[src/rtl/arb_pkg.sv]
// Shared types and constants for the data-memory port arbiter.
package arb_pkg;

    localparam int unsigned NREQ_MAX = 8;
    localparam int unsigned IDXW     = $clog2(NREQ_MAX);
    localparam int unsigned AW_DEF   = 32;
    localparam int unsigned DW_DEF   = 32;
    localparam int unsigned AW_MAX   = 64;
    localparam int unsigned DW_MAX   = 64;

    // Sized for the widest supported port; the top uses the low AW/DW bits.
    typedef struct packed {
        logic [AW_MAX-1:0]   addr;
        logic [DW_MAX-1:0]   wdata;
        logic [DW_MAX/8-1:0] be;
        logic                write;
    } mem_cmd_t;

    typedef struct packed {
        logic            valid;
        logic            read;
        logic [IDXW-1:0] idx;
    } tag_t;

    function automatic logic [IDXW-1:0] next_ptr(input logic [IDXW-1:0] idx,
                                                 input int unsigned nreq);
        return (idx == IDXW'(nreq - 1)) ? '0 : idx + 1'b1;
    endfunction

endpackage

[src/rtl/rr_picker.sv]
// Combinational round-robin priority encoder: first set request at or above ptr, wrapping.
module rr_picker
    import arb_pkg::*;
#(
    parameter int unsigned NREQ = 2
) (
    input  logic [NREQ-1:0] req,
    input  logic [IDXW-1:0] ptr,
    output logic [NREQ-1:0] gnt,
    output logic [IDXW-1:0] idx,
    output logic            found
);

    int unsigned cand;

    always_comb begin
        gnt   = '0;
        idx   = '0;
        found = 1'b0;
        cand  = 0;
        for (int unsigned k = 0; k < NREQ; k++) begin
            cand = (32'(ptr) + k) % NREQ;
            if (!found && req[cand]) begin
                found     = 1'b1;
                idx       = IDXW'(cand);
                gnt[cand] = 1'b1;
            end
        end
    end

endmodule

[src/rtl/mem_port_arbiter.sv]
// Round-robin arbiter sharing one data-memory port, with read-response routing.
// Optional grant locking is enabled by defining ARB_LOCK_EN.
module mem_port_arbiter
    import arb_pkg::*;
#(
    parameter int unsigned NREQ = 2,
    parameter int unsigned AW   = AW_DEF,
    parameter int unsigned DW   = DW_DEF
) (
    input  logic                   clk,
    input  logic                   reset,
    input  logic [NREQ-1:0]        req_valid,
    input  logic [NREQ-1:0]        req_write,
    input  logic [NREQ*AW-1:0]     req_addr,
    input  logic [NREQ*DW-1:0]     req_wdata,
    input  logic [NREQ*(DW/8)-1:0] req_be,
    input  logic [NREQ-1:0]        req_lock,
    output logic [NREQ-1:0]        gnt,
    output logic [NREQ-1:0]        rsp_valid,
    output logic [DW-1:0]          rsp_rdata,
    output logic [AW-1:0]          memaddr,
    output logic                   memwrite,
    output logic                   memread,
    output logic [DW-1:0]          writedata,
    output logic [DW/8-1:0]        be,
    input  logic [DW-1:0]          readdata
);

    localparam int unsigned BW = DW / 8;

    if (NREQ < 2 || NREQ > NREQ_MAX || AW > AW_MAX || DW > DW_MAX || DW % 8 != 0) begin : g_chk
        $error("mem_port_arbiter: unsupported parameter combination");
    end

    logic [IDXW-1:0] ptr_q, ptr_d;
    mem_cmd_t        cmd_q, cmd_d;
    tag_t            tag0_q, tag0_d, tag1_q;

    logic [NREQ-1:0] pick_gnt;
    logic [IDXW-1:0] pick_idx;
    logic            pick_found;
    logic            locked;
    logic            win;
    logic [IDXW-1:0] win_idx;

    rr_picker #(
        .NREQ (NREQ)
    ) u_picker (
        .req   (req_valid),
        .ptr   (ptr_q),
        .gnt   (pick_gnt),
        .idx   (pick_idx),
        .found (pick_found)
    );

`ifdef ARB_LOCK_EN
    logic [IDXW-1:0] last_q;
    logic            last_vld_q;

    assign locked = last_vld_q && req_valid[last_q] && req_lock[last_q];

    always_ff @(posedge clk) begin
        if (reset) begin
            last_q     <= '0;
            last_vld_q <= 1'b0;
        end else if (win) begin
            last_q     <= win_idx;
            last_vld_q <= 1'b1;
        end
    end

    assign win_idx = locked ? last_q : pick_idx;
`else
    logic unused_lock;
    assign unused_lock = ^req_lock;
    assign locked      = 1'b0;
    assign win_idx     = pick_idx;
`endif

    // No grants while reset is held, so nothing is accepted that would be dropped.
    assign win = !reset && (locked || pick_found);

    always_comb begin
        gnt    = '0;
        cmd_d  = cmd_q;
        tag0_d = '0;
        ptr_d  = ptr_q;
        if (win) begin
            gnt[win_idx] = 1'b1;
            cmd_d.addr   = AW_MAX'(req_addr[win_idx*AW +: AW]);
            cmd_d.wdata  = DW_MAX'(req_wdata[win_idx*DW +: DW]);
            cmd_d.be     = (DW_MAX/8)'(req_be[win_idx*BW +: BW]);
            cmd_d.write  = req_write[win_idx];
            tag0_d.valid = 1'b1;
            tag0_d.read  = !req_write[win_idx];
            tag0_d.idx   = win_idx;
            if (!locked) begin
                ptr_d = next_ptr(win_idx, NREQ);
            end
        end
    end

    always_ff @(posedge clk) begin
        if (reset) begin
            ptr_q  <= '0;
            cmd_q  <= '0;
            tag0_q <= '0;
            tag1_q <= '0;
        end else begin
            ptr_q  <= ptr_d;
            cmd_q  <= cmd_d;
            tag0_q <= tag0_d;
            tag1_q <= tag0_q;
        end
    end

    assign memaddr   = cmd_q.addr[AW-1:0];
    assign writedata = cmd_q.wdata[DW-1:0];
    assign be        = cmd_q.be[BW-1:0];
    assign memread   = tag0_q.valid && tag0_q.read;
    assign memwrite  = tag0_q.valid && cmd_q.write;

    logic unused_cmd;
    assign unused_cmd = ^cmd_q;

    always_comb begin
        rsp_valid = '0;
        rsp_rdata = '0;
        if (tag1_q.valid && tag1_q.read) begin
            rsp_valid[tag1_q.idx] = 1'b1;
            rsp_rdata             = readdata;
        end
    end

endmodule

[config.mk]
export PLATFORM = asap7
export DESIGN_NAME = mem_port_arbiter
export DESIGN_NICKNAME = d
export VERILOG_FILES = /design/src/rtl/arb_pkg.sv /design/src/rtl/rr_picker.sv /design/src/rtl/mem_port_arbiter.sv
export SDC_FILE = /design/constraint.sdc
export NUM_CORES = 1
export LEC_CHECK = 0
export ABC_AREA = 1
export CAP_MARGIN = 25
export CORE_MARGIN = 1
export CORE_UTILIZATION = 60
export CORNER = TC
export DETAILED_ROUTE_END_ITERATION = 7
export DONT_BUFFER_PORTS = 1
export PLACE_DENSITY = 0.77
export SLEW_MARGIN = 5
export SYNTH_ARGS = -nofsm -noshare
export SYNTH_HDL_FRONTEND = slang
export SYNTH_SLANG_ARGS = --single-unit
[constraint.sdc]
# times in ps, capacitances in fF
create_clock -name clk -period 230 [get_ports clk]
set_clock_uncertainty 15 [all_clocks]
set_input_delay 11.5 -clock clk [delete_from_list [all_inputs] [get_ports clk]]
set_output_delay 11.5 -clock clk [all_outputs]
set_load 1 [all_outputs]
== After elaboration in Yosys (flattened, before gate mapping) ==
Cells that the tools add are included.
Word-level totals
  flip-flop bits (word level): 80
  bits in latches: 0
  memory bits (writable): 0
  ROM bits: 0
  input bits: 176
  output and inout bits: 106
  logic and storage cells: 54
  memories: 0
Operators by class
  add/sub/neg operators: 2
  multipliers: 0
  div/mod/pow operators: 0
  magnitude comparators: 6
  equal/unequal tests: 1
  shifts and indexed selects: 3
  mux-type cells: 19
  bitwise logic cells: 1
  reductions and logical operators: 11
Operators with widths (count)
  indexed part select 64 x 9 -> 32 bit: 2
  two-way mux 32 bit: 1
  two-way mux 1 bit: 13
  indexed part select 8 x 6 -> 4 bit: 1
  logical AND 1 bit: 7
  greater-or-equal comparator 3 x 1 -> 1 bit, second input constant: 2
  less-than comparator 3 x 2 -> 1 bit, second input constant: 2
  two-way mux 5 bit: 1
  less-than comparator 1 x 2 -> 1 bit, second input constant: 2
  two-way mux 2 bit: 2
  equality test 3 x 1 -> 1 bit, second input constant: 1
  zero test 1 bit: 3
  adder 1 bit, second input constant: 2
  demux 1 bit (select 1 bit): 2
  OR reduction 2 bit: 1
  inverter 1 bit: 1

== Longest topological paths before layout ==
Gate-level depths: netlist of the first run.
  word-level depth: 11
  depth in mapped cells: 8
  depth with buffers taken out: 5

== Cells and area by module ==
From an unflattened synthesis of the first run, not the netlist that was laid out.
Second synthesis, totals
  cells, all modules: 608
  area total of the unflattened synthesis: 70.494 sq um
By module, submodules not included
  mem_port_arbiter: times used 1, cells each 598, area an instance 69.751 sq um, sequential area each 23.911 sq um
  rr_picker: times used 1, cells each 10, area an instance 0.744 sq um, sequential area each 0.000 sq um

== Worst setup path before layout of the first run ==
Ideal clock, no wire load.
  path type: register to register
  from: register ptr_q[0]
  to: register cmd_q (netlist bit writedata[13])
  library setup time: 21.5 ps
  data arrival time: 176.8 ps
  data required time: 193.5 ps
  slack: 16.7 ps
  cell stages (with the launch flop): 7
  buffers on the path: 3
  period minus slack after synthesis: 213.3 ps
  cell sequence: DFFHQNx1 BUFx3 BUFx4f BUFx2 AOI211x1 OAI21x1 AOI21x1
On the way
  word-level cells in the longest chain between the ends: 7
  elaborated cells between the ends (all ways): 13
  those cells by class: add/sub: 1; shift: 1; mux: 8; reduce/logical: 3
RTL lines
  start: declaration: RTL line mem_port_arbiter.sv:35  | logic [IDXW-1:0] ptr_q, ptr_d;
  start signal: assignment: RTL line mem_port_arbiter.sv:110  | ptr_q <= ptr_d;
  two-way mux 1 bit (implied by the code) (2 in series): RTL line rr_picker.sv:23  | if (!found && req[cand]) begin
  two-way mux 1 bit: RTL line rr_picker.sv:23
  zero test 1 bit: RTL line rr_picker.sv:23
  logical AND 1 bit: RTL line rr_picker.sv:23
  two-way mux 1 bit: RTL line rr_picker.sv:23
  indexed part select 64 x 9 -> 32 bit / logical AND 1 bit (equally long branches): RTL line mem_port_arbiter.sv:91, mem_port_arbiter.sv:81
  end signal: assignment: RTL line mem_port_arbiter.sv:111  | cmd_q <= cmd_d;
  end: declaration: RTL line mem_port_arbiter.sv:36  | mem_cmd_t cmd_q, cmd_d;
Parallel ways exist; a longest one is shown, timed or not. The select of a mux whose other input is x is not followed.
A chain may end at the register's enable or synchronous reset.

== Worst setup path after layout of the first run ==
  from: register ptr_q[0]
  to: output port gnt[0]
On the way
  word-level cells in the longest chain between the ends: 11
  elaborated cells between the ends (all ways): 18
  those cells by class: add/sub: 1; order compare: 2; mux: 11; reduce/logical: 4
RTL lines
  two-way mux 1 bit (implied by the code) (2 in series): RTL line rr_picker.sv:23
  two-way mux 1 bit: RTL line rr_picker.sv:23
  zero test 1 bit: RTL line rr_picker.sv:23
  logical AND 1 bit: RTL line rr_picker.sv:23
  two-way mux 1 bit: RTL line rr_picker.sv:23
  greater-or-equal comparator 3 x 1 -> 1 bit (implied by the code) / less-than comparator 3 x 2 -> 1 bit (equally long branches): RTL line mem_port_arbiter.sv:89  | gnt[win_idx] = 1'b1;
  logical AND 1 bit (implied by the code): RTL line mem_port_arbiter.sv:89
  two-way mux 1 bit (implied by the code): RTL line mem_port_arbiter.sv:89
  demux 1 bit (select 1 bit): RTL line mem_port_arbiter.sv:89
  two-way mux 2 bit (*): RTL line mem_port_arbiter.sv:88  | if (win) begin
  end: declaration: RTL line mem_port_arbiter.sv:18  | output logic [NREQ-1:0] gnt,
Every way passes the cells marked *; elsewhere a longest branch is shown, timed or not. The select of a mux whose other input is x is not followed.

==> impl_results.md, run 1 <==
* Status: finished with violations
* Violated checks: hold timing, setup timing
* Cts bufs inserted at 9
* CORE AREA at roughly 140 um^2
* Bufs and invs on worst path at 2
* Worst min path class: input pin to flip-flop
* Clk slew on worst S/H paths at around 25 ps
* Pins Over Slew Limit at 0
* Skew-Pair Late Insertion Delay at between 60 and 70 ps
* Synth cell types at 20
* Static leakage at approximately 87 nW
* CTS max path bufs at 2
* Dpl hpwl at 1380 um
* Yosys Warn Count at 1
* P&R area growth vs syn at 27.0%
* Min Hold Slack at -14.2 ps
* Final Cycle Share at 103%
* Vias in the first global route at ~6,800
* Cells after Synth at ~820
* FP Rows at 44
* Reg2Reg Setup Slack at -5 ps
* Register area at around 22 um^2
* Die ar. at 201 um^2
* Cell taking the most area after synthesis: DFFHQNx1
* Area share of the largest cell type after synthesis at approximately 25%
* Mapped cell area at approximately 89 um^2
* Fin. Hold Viols at between 60 and 70
* Total negative slack at -19.0 ps
* Critical path cell sequence: NAND2x2, BUFx6f, AO21x1, INVx2
* CP max stage delay at 71 ps
* Share of cells above drive strength 1 at approximately two fifths
* Global-route wire length before repair at about 3300 um
* Startpoint types: flip-flop
* RePlAce Congestion at around 0.59
* Synthesized flop and latch total at 76
* Multi-input gate area at 46.7 um^2
* Initial DRC Count at approximately 170
* Top delay family on crit path: flip-flops
* Slowest cell on the critical path: DFFHQNx2
* Final antenna-violating net count at 0
* IO Port Bufs at 0
* Syn Nets at roughly 990
* DR pass1 iterations at 4
* Peak supply drop at approximately 5.2 mV
* CP Capture Type: output pin
* Relative slew slack at between 30% and 40%
* Antenna Cells at 0
* Boundary pin count at around 280
* Routed Wire Length at 2690 um
* Fmax achieved at 4.21 GHz
* GRT Total Usage at between 10% and 20%
* Filler cells at 530
* Layout Nets at between 1,000 and 1,500
* Wire per inst at 2.30 um
* Power Density at 9780 mW/mm^2
* CTS tree: done
* Die Wd at between 10 and 15 um
* WS Path Type: flip-flop to output pin
* Worst EP required at 204 ps
* Seq/Total Area, Yosys at about 25%
* Top cells by area, synth: DFFHQNx1 (25%), AOI21x1 (18%), AOI211x1 (13%)
* Final Util at approximately four fifths
* Final WS setup at -7.26 ps
* Chip Height at 14.2 um
* DP Worst Slack at ~12 ps
* Final setup vio count at 8
* Global route overflow at 0
* # DRC at 0
* H-tree depth at 3
* Critical Path AT at 211 ps
* Vias at between 8,000 and 9,000
* Worst-Margin Slew at between 200 and 250 ps
* Unrepaired setup endpoints after global routing: yes
* Via density at 6.88
* Root buffer cell: BUFx4
* Initial core utilization at 61.7%
* Syn_area_per_cell at around 0.11 um^2
* Post-layout min period at 237 ps
* Largest net degree at the start of global routing at between 70 and 80
* Critical-path maximum fanout at 4
* Max-Cap Viols at 0
* CTS sink count at 76
[path summary, 6_finish.rpt]
check / to / start / cells after the start
worst max register to register: memaddr[12] / ptr_q[0] / 6
worst max-delay path: gnt[0] / ptr_q[0] / 4
worst min register to register: tag1_q[0] / tag0_q[0] / 1
worst min-delay path: memaddr[9] / req_addr[41] / 6
[final cells by class]
type / instances / area share, %
Clock buffer: 15 / 1.83
Clock inverter: 1 / 0.0644
Inverter: 213 / 8.34
Multi-Input combinational cell: 392 / 41.3
Sequential cell: 76 / 19.6
Tap cell: 88 / 2.27
Timing Repair Buffer: 385 / 26.6
[synthesized netlist by cell type]
cell type and count:
BUFx4f 5, AOI211x1 68, NOR2x2 1, NAND2x1 69, BUFx3 4, OA21x2 1
AOI21x1 137, INVx6 1, INVx1 210, NOR2x1 7, NAND2x2 1, INVx2 2
NAND3x1 1, DFFHQNx1 76, BUFx2 113, AND2x2 2, BUFx6f 13, AND3x1 34
OAI21x1 69, AO21x1 2
[metal layers]
metal	share of wire [%]	track usage [%]	vias up	routed length [um]
M4	15	6.15	180	397
M2	27	23.1	4089	714
M3	51	27.4	767	1370
M7	0	0	-	0
M5	7.6	5.63	4	204
M1	-	-	3005	-
M6	0	0	2	0
[repair_timing]
| item | in CTS | in global routing |
|---|---|---|
| hold buffers | 164 | 196 |
| endpoints found under the setup margin | 36 | 85 |
| cloned | 0 | 1 |
| endpoints found under the hold margin | 75 | 71 |
| setup buffers | 5 | 0 |
| pin swaps | 1 | 3 |
[tightest hold or removal path, cell delays in order]
cell	delay (ps)
BUFx2	15
INVx1	7
BUFx2	16
AOI211x1	9
OAI21x1	12
AOI21x1	10
[cells in the final DEF (no fill, tap or decap)]
master,instances
BUFx2,358
INVx1,209
AOI21x1,137
DFFHQNx1,75
OAI21x1,69
NAND2x1,68
AOI211x1,68
AND3x1,33
BUFx6f,13
BUFx4,9
BUFx3,8
NOR2x1,7
BUFx8,4
INVx2,3
BUFx10,3
NAND2x2,2
AO21x1,2
BUFx4f,2
AND3x4,1
NOR2x2,1
INVx6,1
AND2x4,1
OA21x2,1
NAND3x1,1
AND2x2,1
INVx3,1
BUFx24,1
BUFx12f,1
BUFx16f,1
DFFHQNx2,1
[sequential cells by signal (all words and copies together), names as in the netlist]
signal / count
tag0_q: 3
ptr_q: 1
memaddr: 32
cmd_q: 1
writedata: 32
be: 4
tag1_q: 3
[metrics by stage]
stage,power [mW],instances,hold WS [ps],area [um^2]
6_report,1.11,1170,-14.2,113
5_1_grt,1.13,1170,-15.1,113
4_1_cts,1.02,973,-48.0,97.9
3_5_place_dp,0.651,788,1.63,82.9
3_3_place_gp,0.647,788,1.49,82.9
2_1_floorplan,0.688,816,5.83,89.1
[power breakdown]
part           leakage, nW  switching [mW]  internal, mW
clock                 2.82           0.142         0.171
sequential            17.0         0.00796         0.418
combinational         67.4           0.212         0.155
[cells by family after synthesis]
logic type | count (synthesis) | share of synthesized area [%]
AOI/OAI and AO/OA | 277 | 40.6
buffers and inverters | 348 | 23.0
DFF | 76 | 24.9
and+or+nand+nor | 115 | 11.5
No activity file was read; power rests on OpenSTA's default activity.
==> run 2: changes to the inputs <==
Settings changed: SYNTH_HIERARCHICAL set to 1, SYNTH_MINIMUM_KEEP_SIZE set to 0.
==> impl_results.md, run 2 <==
* Design area at 89.2 um^2 (-21%)
* Fmax achieved at 4.07 GHz (-3.3%)
* Mapped cell area at 68.7 um^2 (-23%)
* Dpl hpwl at 1090 um (-21%)
* Startpoint types: flip-flop
* IO Port Bufs at 0 (unchanged)
* DR pass1 iterations at 4 (unchanged)
* FF-to-FF End: writedata[21]
* Skew-Pair Late Insertion Delay at 63 ps (about the same)
* Cts bufs inserted at 9 (unchanged)
* Syn_area_per_cell at 0.116 um^2 (+6.1%)
* Via density at 6.41 (-6.8%)
* R2R cell count at 9 (+3)
* H-tree depth at 3 (unchanged)
* Final setup vio count at 64 (+56)
* Critical Path AT at 219 ps (+8 ps)
* Post-layout min period at 245 ps (+8.17 ps)
* CTS max path bufs at 2 (unchanged)
* Crit path launch: ptr_q[0]
* Chip Height at 12.7 um (-10%)
* Share of cells above drive strength 1 at 53.2% (+15 points)
* CP Capture Type: output pin
* CORE AREA at 112 um^2 (-22%)
* Worst setup path endpoint: gnt[0]
* Wire per inst at 2.17 um (-5.5%)
* Min Hold Slack at -45.8 ps (-31.6 ps)
* Unrepaired setup endpoints after global routing: yes
* Relative slew slack at 69.2% (+39 points)
* Boundary pin count at 282 (unchanged)
* Peak supply drop at 5.28 mV (+0.59%)
* Final antenna-violating net count at 0 (unchanged)
* Antenna Cells at 0 (unchanged)
* Critical-path maximum fanout at 4 (unchanged)
* Final Util at 79.7% (+1.3 points)
* Pins Over Slew Limit at 0 (unchanged)
* Worst EP required at 204 ps (about the same)
* Worst-Margin Slew at 98.6 ps (-125 ps)
* Reg2Reg Setup Slack at -14 ps (-9 ps)
* DP Area at 64.6 um^2 (-22%)
* DP Worst Slack at -3.52 ps (-15.5 ps)
* Initial DRC Count at 47 (-72%)
* Clk slew on worst S/H paths at 26 ps (about the same)
* Reg2reg start: ptr_q[0]
* Static leakage at 84.6 nW (-3.1%)
* Fin. Hold Viols at 70 (+4.5%)
* Layout Nets at 976 (-22%)
* CTS sink count at 80 (+5.3%)
* Final Cycle Share at 107% (+3.6 points)
* Commonest non-fill, non-tap cell in the layout: BUFx2
* Die Wd at 12.7 um (-10%)
* Initial core utilization at 61.3% (-0.40 points)
* CTS tree: done
* Largest net degree at the start of global routing at 44 (-41%)
* Die ar. at 161 um^2 (-20%)
* WS Path Type: flip-flop to output pin
* Max-Cap Viols at 0 (unchanged)
* Violated checks: hold timing, setup timing
* Root buffer cell: BUFx4
* Cells after Synth at 593 (-27%)
* Vias at 5,656 (-30%)
* Post-Layout Cell Count at 882 (-25%)
* RePlAce Congestion at 0.564 (-3.7%)
* Global route overflow at 0 (unchanged)
* Worst min path class: input pin to flip-flop
* Register area at 23.3 um^2 (+5.2%)
* Yosys Warn Count at 33 (+32)
* Status: finished with violations
* # DRC at 0 (unchanged)
* Multi-input gate area at 34.0 um^2 (-27%)
* FP Rows at 39 (-11%)
* P&R area growth vs syn at 29.9%
* Power Density at 10,400 mW/mm^2 (+6.1%)
* Vias in the first global route at 4,773 (-29%)
* GRT Total Usage at 11.1% (-1.7 points)
* Global-route wire length before repair at 2320 um (-29%)
* Filler cells at 450 (-15%)
* Final WS setup at -15.4 ps (-8.17 ps)
* Cells after DPL at 582 (-26%)
* Routed Wire Length at 1920 um (-29%)
* Total power at 926 uW (-16%)
* Most frequent cells in the layout: BUFx2 (271), AND2x2 (96), DFFHQNx1 (80)
## run 2: cell types whose count changed in the layout (fill, tap and decap cells not counted), sizes merged, moves of 34 or more
cell	delta
AND3	-34
AOI21	-66
AND2	+103
INV	-133
AOI211	-68
BUF	-89
## run 2: timing repair
action                                 4_1_cts  5_1_grt
resized for setup                           12       32
gates cloned                                 2        6
pin swaps                                    1        6
setup buffers                                5        3
endpoints found under the hold margin       78       70
hold buffers                               122      148
setup endpoints to repair                    5       92
## run 2: worst min-delay path by stage
stage	depth (start not counted)	endpoint	slack (ps)	startpoint
after floorplan	2	be[0]	5	req_be[0]
after global placement	1	tag1_q[0]	-7	reset
after detailed placement	1	tag1_q[2]	-6	reset
after CTS	3	writedata[9]	-50	req_wdata[41]
after global routing	3	writedata[13]	-48	req_wdata[13]
final	3	writedata[13]	-46	req_wdata[13]
## run 2: cell type report
cell class              count  share of cell area (%)
flip-flops and latches     80                    26.1
clock buffers              11                    1.34
clock inverters             4                   0.392
tie cells                   2                  0.0980
repair buffers            300                    27.6
well taps                  78                    2.55
inverters                  77                    3.84
multi-input cells         330                    38.1
## run 2: per-stage QoR
stage	hold WS, ps	TNS (ps)
after floorplan	5.06	-253
after global placement	-6.50	0
after detailed placement	-6.37	-3.52
after CTS	-50.0	-454
after global routing	-47.6	-1083
final	-45.8	-434
## run 2: routing by layer
layer	vias up	wire length [um]	share of wire (%)	global-route usage, %
M1	2156	-	-	-
M3	505	980	51	22.0
M4	157	270	14	5.96
M5	2	139	7.3	5.42
M6	0	0	0	0
M7	-	0	0	0
M2	2836	527	27	21.2
## run 2: power breakdown
part | leakage, nW | internal [mW] | switching, mW | total (mW)
combinational | 65.0 | 0.128 | 0.117 | 0.245
sequential | 17.7 | 0.427 | 0.00517 | 0.433
clock | 1.86 | 0.102 | 0.146 | 0.248
total | 84.6 | 0.657 | 0.269 | 0.926
## run 2: worst max-delay path, cell delays in order, from the launching register on
cell and delay [ps]:
DFFHQNx1 52, INVx1 13, INVx1 11, AOI21x1 24, BUFx6f 26, BUFx12f 17, NOR2x2 11
==> run 3: changes to the inputs <==
Settings changed: PLACE_DENSITY 0.77 to 0.78.
==> impl_results.md, run 3 (same netlist as run 2, synthesis figures left out) <==
* Status: finished with violations
* Violated checks: hold timing, setup timing
* Share of cells above drive strength 1 at 53.5% (+0.30 points)
* Root buffer cell: BUFx4
* Worst min path class: input pin to flip-flop
* Max-Cap Viols at 0 (unchanged)
* Initial core utilization at 61.3% (unchanged)
* Slowest cell on the critical path: BUFx3
* CP Capture Type: output pin
* Skew-Pair Late Insertion Delay at 63 ps (about the same)
* Sw Ratio at 27.4% (-1.6 points)
* Cts bufs inserted at 9 (unchanged)
* Peak supply drop at 6.03 mV (+14%)
* Post-layout min period at 244 ps (-1.83 ps)
* WHS Path Cells at 3 (unchanged)
* Chip Height at 12.7 um (unchanged)
* Final antenna-violating net count at 0 (unchanged)
* DRT M2 WL at 570 um (+8.2%)
* Fin. Hold Viols at 70 (unchanged)
* M3 WL at 1040 um (+5.6%)
* Unrepaired setup endpoints after global routing: yes
* DR WL M4 at 266 um (-1.5%)
* Initial DRC Count at 83 (+77%)
* Die ar. at 161 um^2 (unchanged)
* Antenna Cells at 0 (unchanged)
* CTS sink count at 80 (unchanged)
* Worst EP required at 204 ps (about the same)
* R2R cell count at 8 (-1)
* Min Hold Slack at -46.0 ps (-0.218 ps)
* Pint at 723 uW (+9.9%)
* Static leakage at 87.8 nW (+3.9%)
* Vias in the first global route at 4,849 (+1.6%)
* Via density at 6.59 (+2.8%)
* Boundary pin count at 282 (unchanged)
* FP Rows at 39 (unchanged)
* Global-route wire length before repair at 2360 um (+1.6%)
* Startpoint types: input pin
* Die Wd at 12.7 um (unchanged)
* Layout Nets at 978 (+0.20%)
* Crit path top cell by count: BUFx2
* CTS tree: done
* DP Area at 64.4 um^2 (-0.27%)
* Worst-Margin Slew at 106 ps (+6.90 ps)
* Share of total power in sequential cells at 43.5% (-3.2 points)
* RePlAce Congestion at 0.553 (-2.1%)
* CTS max path bufs at 2 (unchanged)
* Relative slew slack at 67.0% (-2.2 points)
* Combinational power share at 25.0% (-1.5 points)
* Commonest non-fill, non-tap cell in the layout: BUFx2
* Final Cycle Share at 106% (-0.80 points)
* Dpl hpwl at 1050 um (-3.5%)
* Critical Path AT at 217 ps (-2 ps)
* # DRC at 0 (unchanged)
* GRT Total Usage at 11.3% (+0.20 points)
* Clk slew on worst S/H paths at 25 ps (about the same)
* Final setup vio count at 97 (+52%)
* Critical path cell sequence: BUFx2, INVx2, BUFx2, NAND2x1, INVx1, BUFx2, NOR2x2, NAND3x2, BUFx3, NOR2x2
* DR pass1 iterations at 3 (-1)
* P&R area growth vs syn at 32.2%
* Routed Wire Length at 2030 um (+5.8%)
* Global route overflow at 0 (unchanged)
* CORE AREA at 112 um^2 (unchanged)
* IO Port Bufs at 0 (unchanged)
* WS Path Type: input pin to output pin
* Psw at 272 uW (+1.4%)
* H-tree depth at 3 (unchanged)
* Final Util at 81.1% (+1.4 points)
* Largest net degree at the start of global routing at 44 (unchanged)
* Most frequent cells in the layout: BUFx2 (271), AND2x2 (85), DFFHQNx1 (80)
* Wire per inst at 2.29 um (+5.5%)
* Pins Over Slew Limit at 0 (unchanged)
* Design area at 90.8 um^2 (+1.8%)
* Vias at 5,835 (+3.2%)
* CP max stage delay at 45 ps (-6 ps)
* Power Density at 11,000 mW/mm^2 (+5.6%)
* Fmax achieved at 4.11 GHz (+0.75%)
* Final WS setup at -13.6 ps (+1.83 ps)
* Critical-path maximum fanout at 15 (+11)
* Clock share of power at 31.5% (+4.7 points)
==> run 3: worst max-delay path: cells and delay by family <==
| family | cells | cell delay [ps] |
|---|---|---|
| and+or+nand+nor | 4 | 73 |
| buffers and inverters | 6 | 123 |
==> run 3: repair_timing <==
action / CTS / global route
pin swaps: 1 / 7
setup buffers: 4 / 3
endpoints found under the setup margin: 4 / 97
hold buffers: 122 / 148
gates cloned: 2 / 8
resized for setup: 10 / 47
hold endpoints to repair: 78 / 71
==> run 3: path summary, 6_finish.rpt <==
check                       end  slack [ps]          from
setup / recovery         gnt[0]         -14  req_valid[0]
hold / removal       memaddr[1]         -46   req_addr[1]
setup reg to reg  writedata[14]         -12      ptr_q[0]
hold reg to reg       tag1_q[0]          32     tag0_q[0]
==> run 3: layout make-up <==
| type | instances | area (um^2) |
|---|---|---|
| Sequential cell | 80 | 23.3 |
| Inverter | 77 | 3.43 |
| Multi-Input combinational cell | 330 | 34.7 |
| Tie cell | 2 | 0.0875 |
| Clock inverter | 2 | 0.175 |
| Fill cell | 414 | 21.2 |
| Timing Repair Buffer | 302 | 24.9 |
| Clock buffer | 14 | 1.95 |
| Tap cell | 78 | 2.27 |
==> run 3: metal layers <==
metal | GRT usage, % | share of wire (%) | up-vias
M1 | - | - | 2161
M2 | 21.1 | 28 | 2940
M3 | 22.6 | 51 | 567
M4 | 6.45 | 13 | 165
M5 | 5.47 | 7.7 | 2
M6 | 0 | 0 | 0
M7 | 0 | 0 | -
==> run 3: power by group through the flow <==
stage | combinational [mW] | sequential [mW] | clock [mW]
6_report | 0.249 | 0.433 | 0.313
5_1_grt | 0.258 | 0.433 | 0.327
4_1_cts | 0.182 | 0.432 | 0.314
3_5_place_dp | 0.133 | 0.450 | 0
3_3_place_gp | 0.132 | 0.450 | 0
2_1_floorplan | 0.139 | 0.450 | 0
==> run 3: metrics by stage <==
stage          setup TNS, ps  power (mW)  cells  worst slack, ps  hold slack [ps]
6_report                -653       0.995    885            -13.6            -46.0
5_1_grt                -1436        1.02    885            -22.0            -48.3
4_1_cts                 -593       0.928    726            -14.4            -50.1
3_5_place_dp               0       0.583    582             4.19            -6.32
3_3_place_gp               0       0.581    582             4.86            -6.21
2_1_floorplan           -253       0.588    594            -3.84             5.06
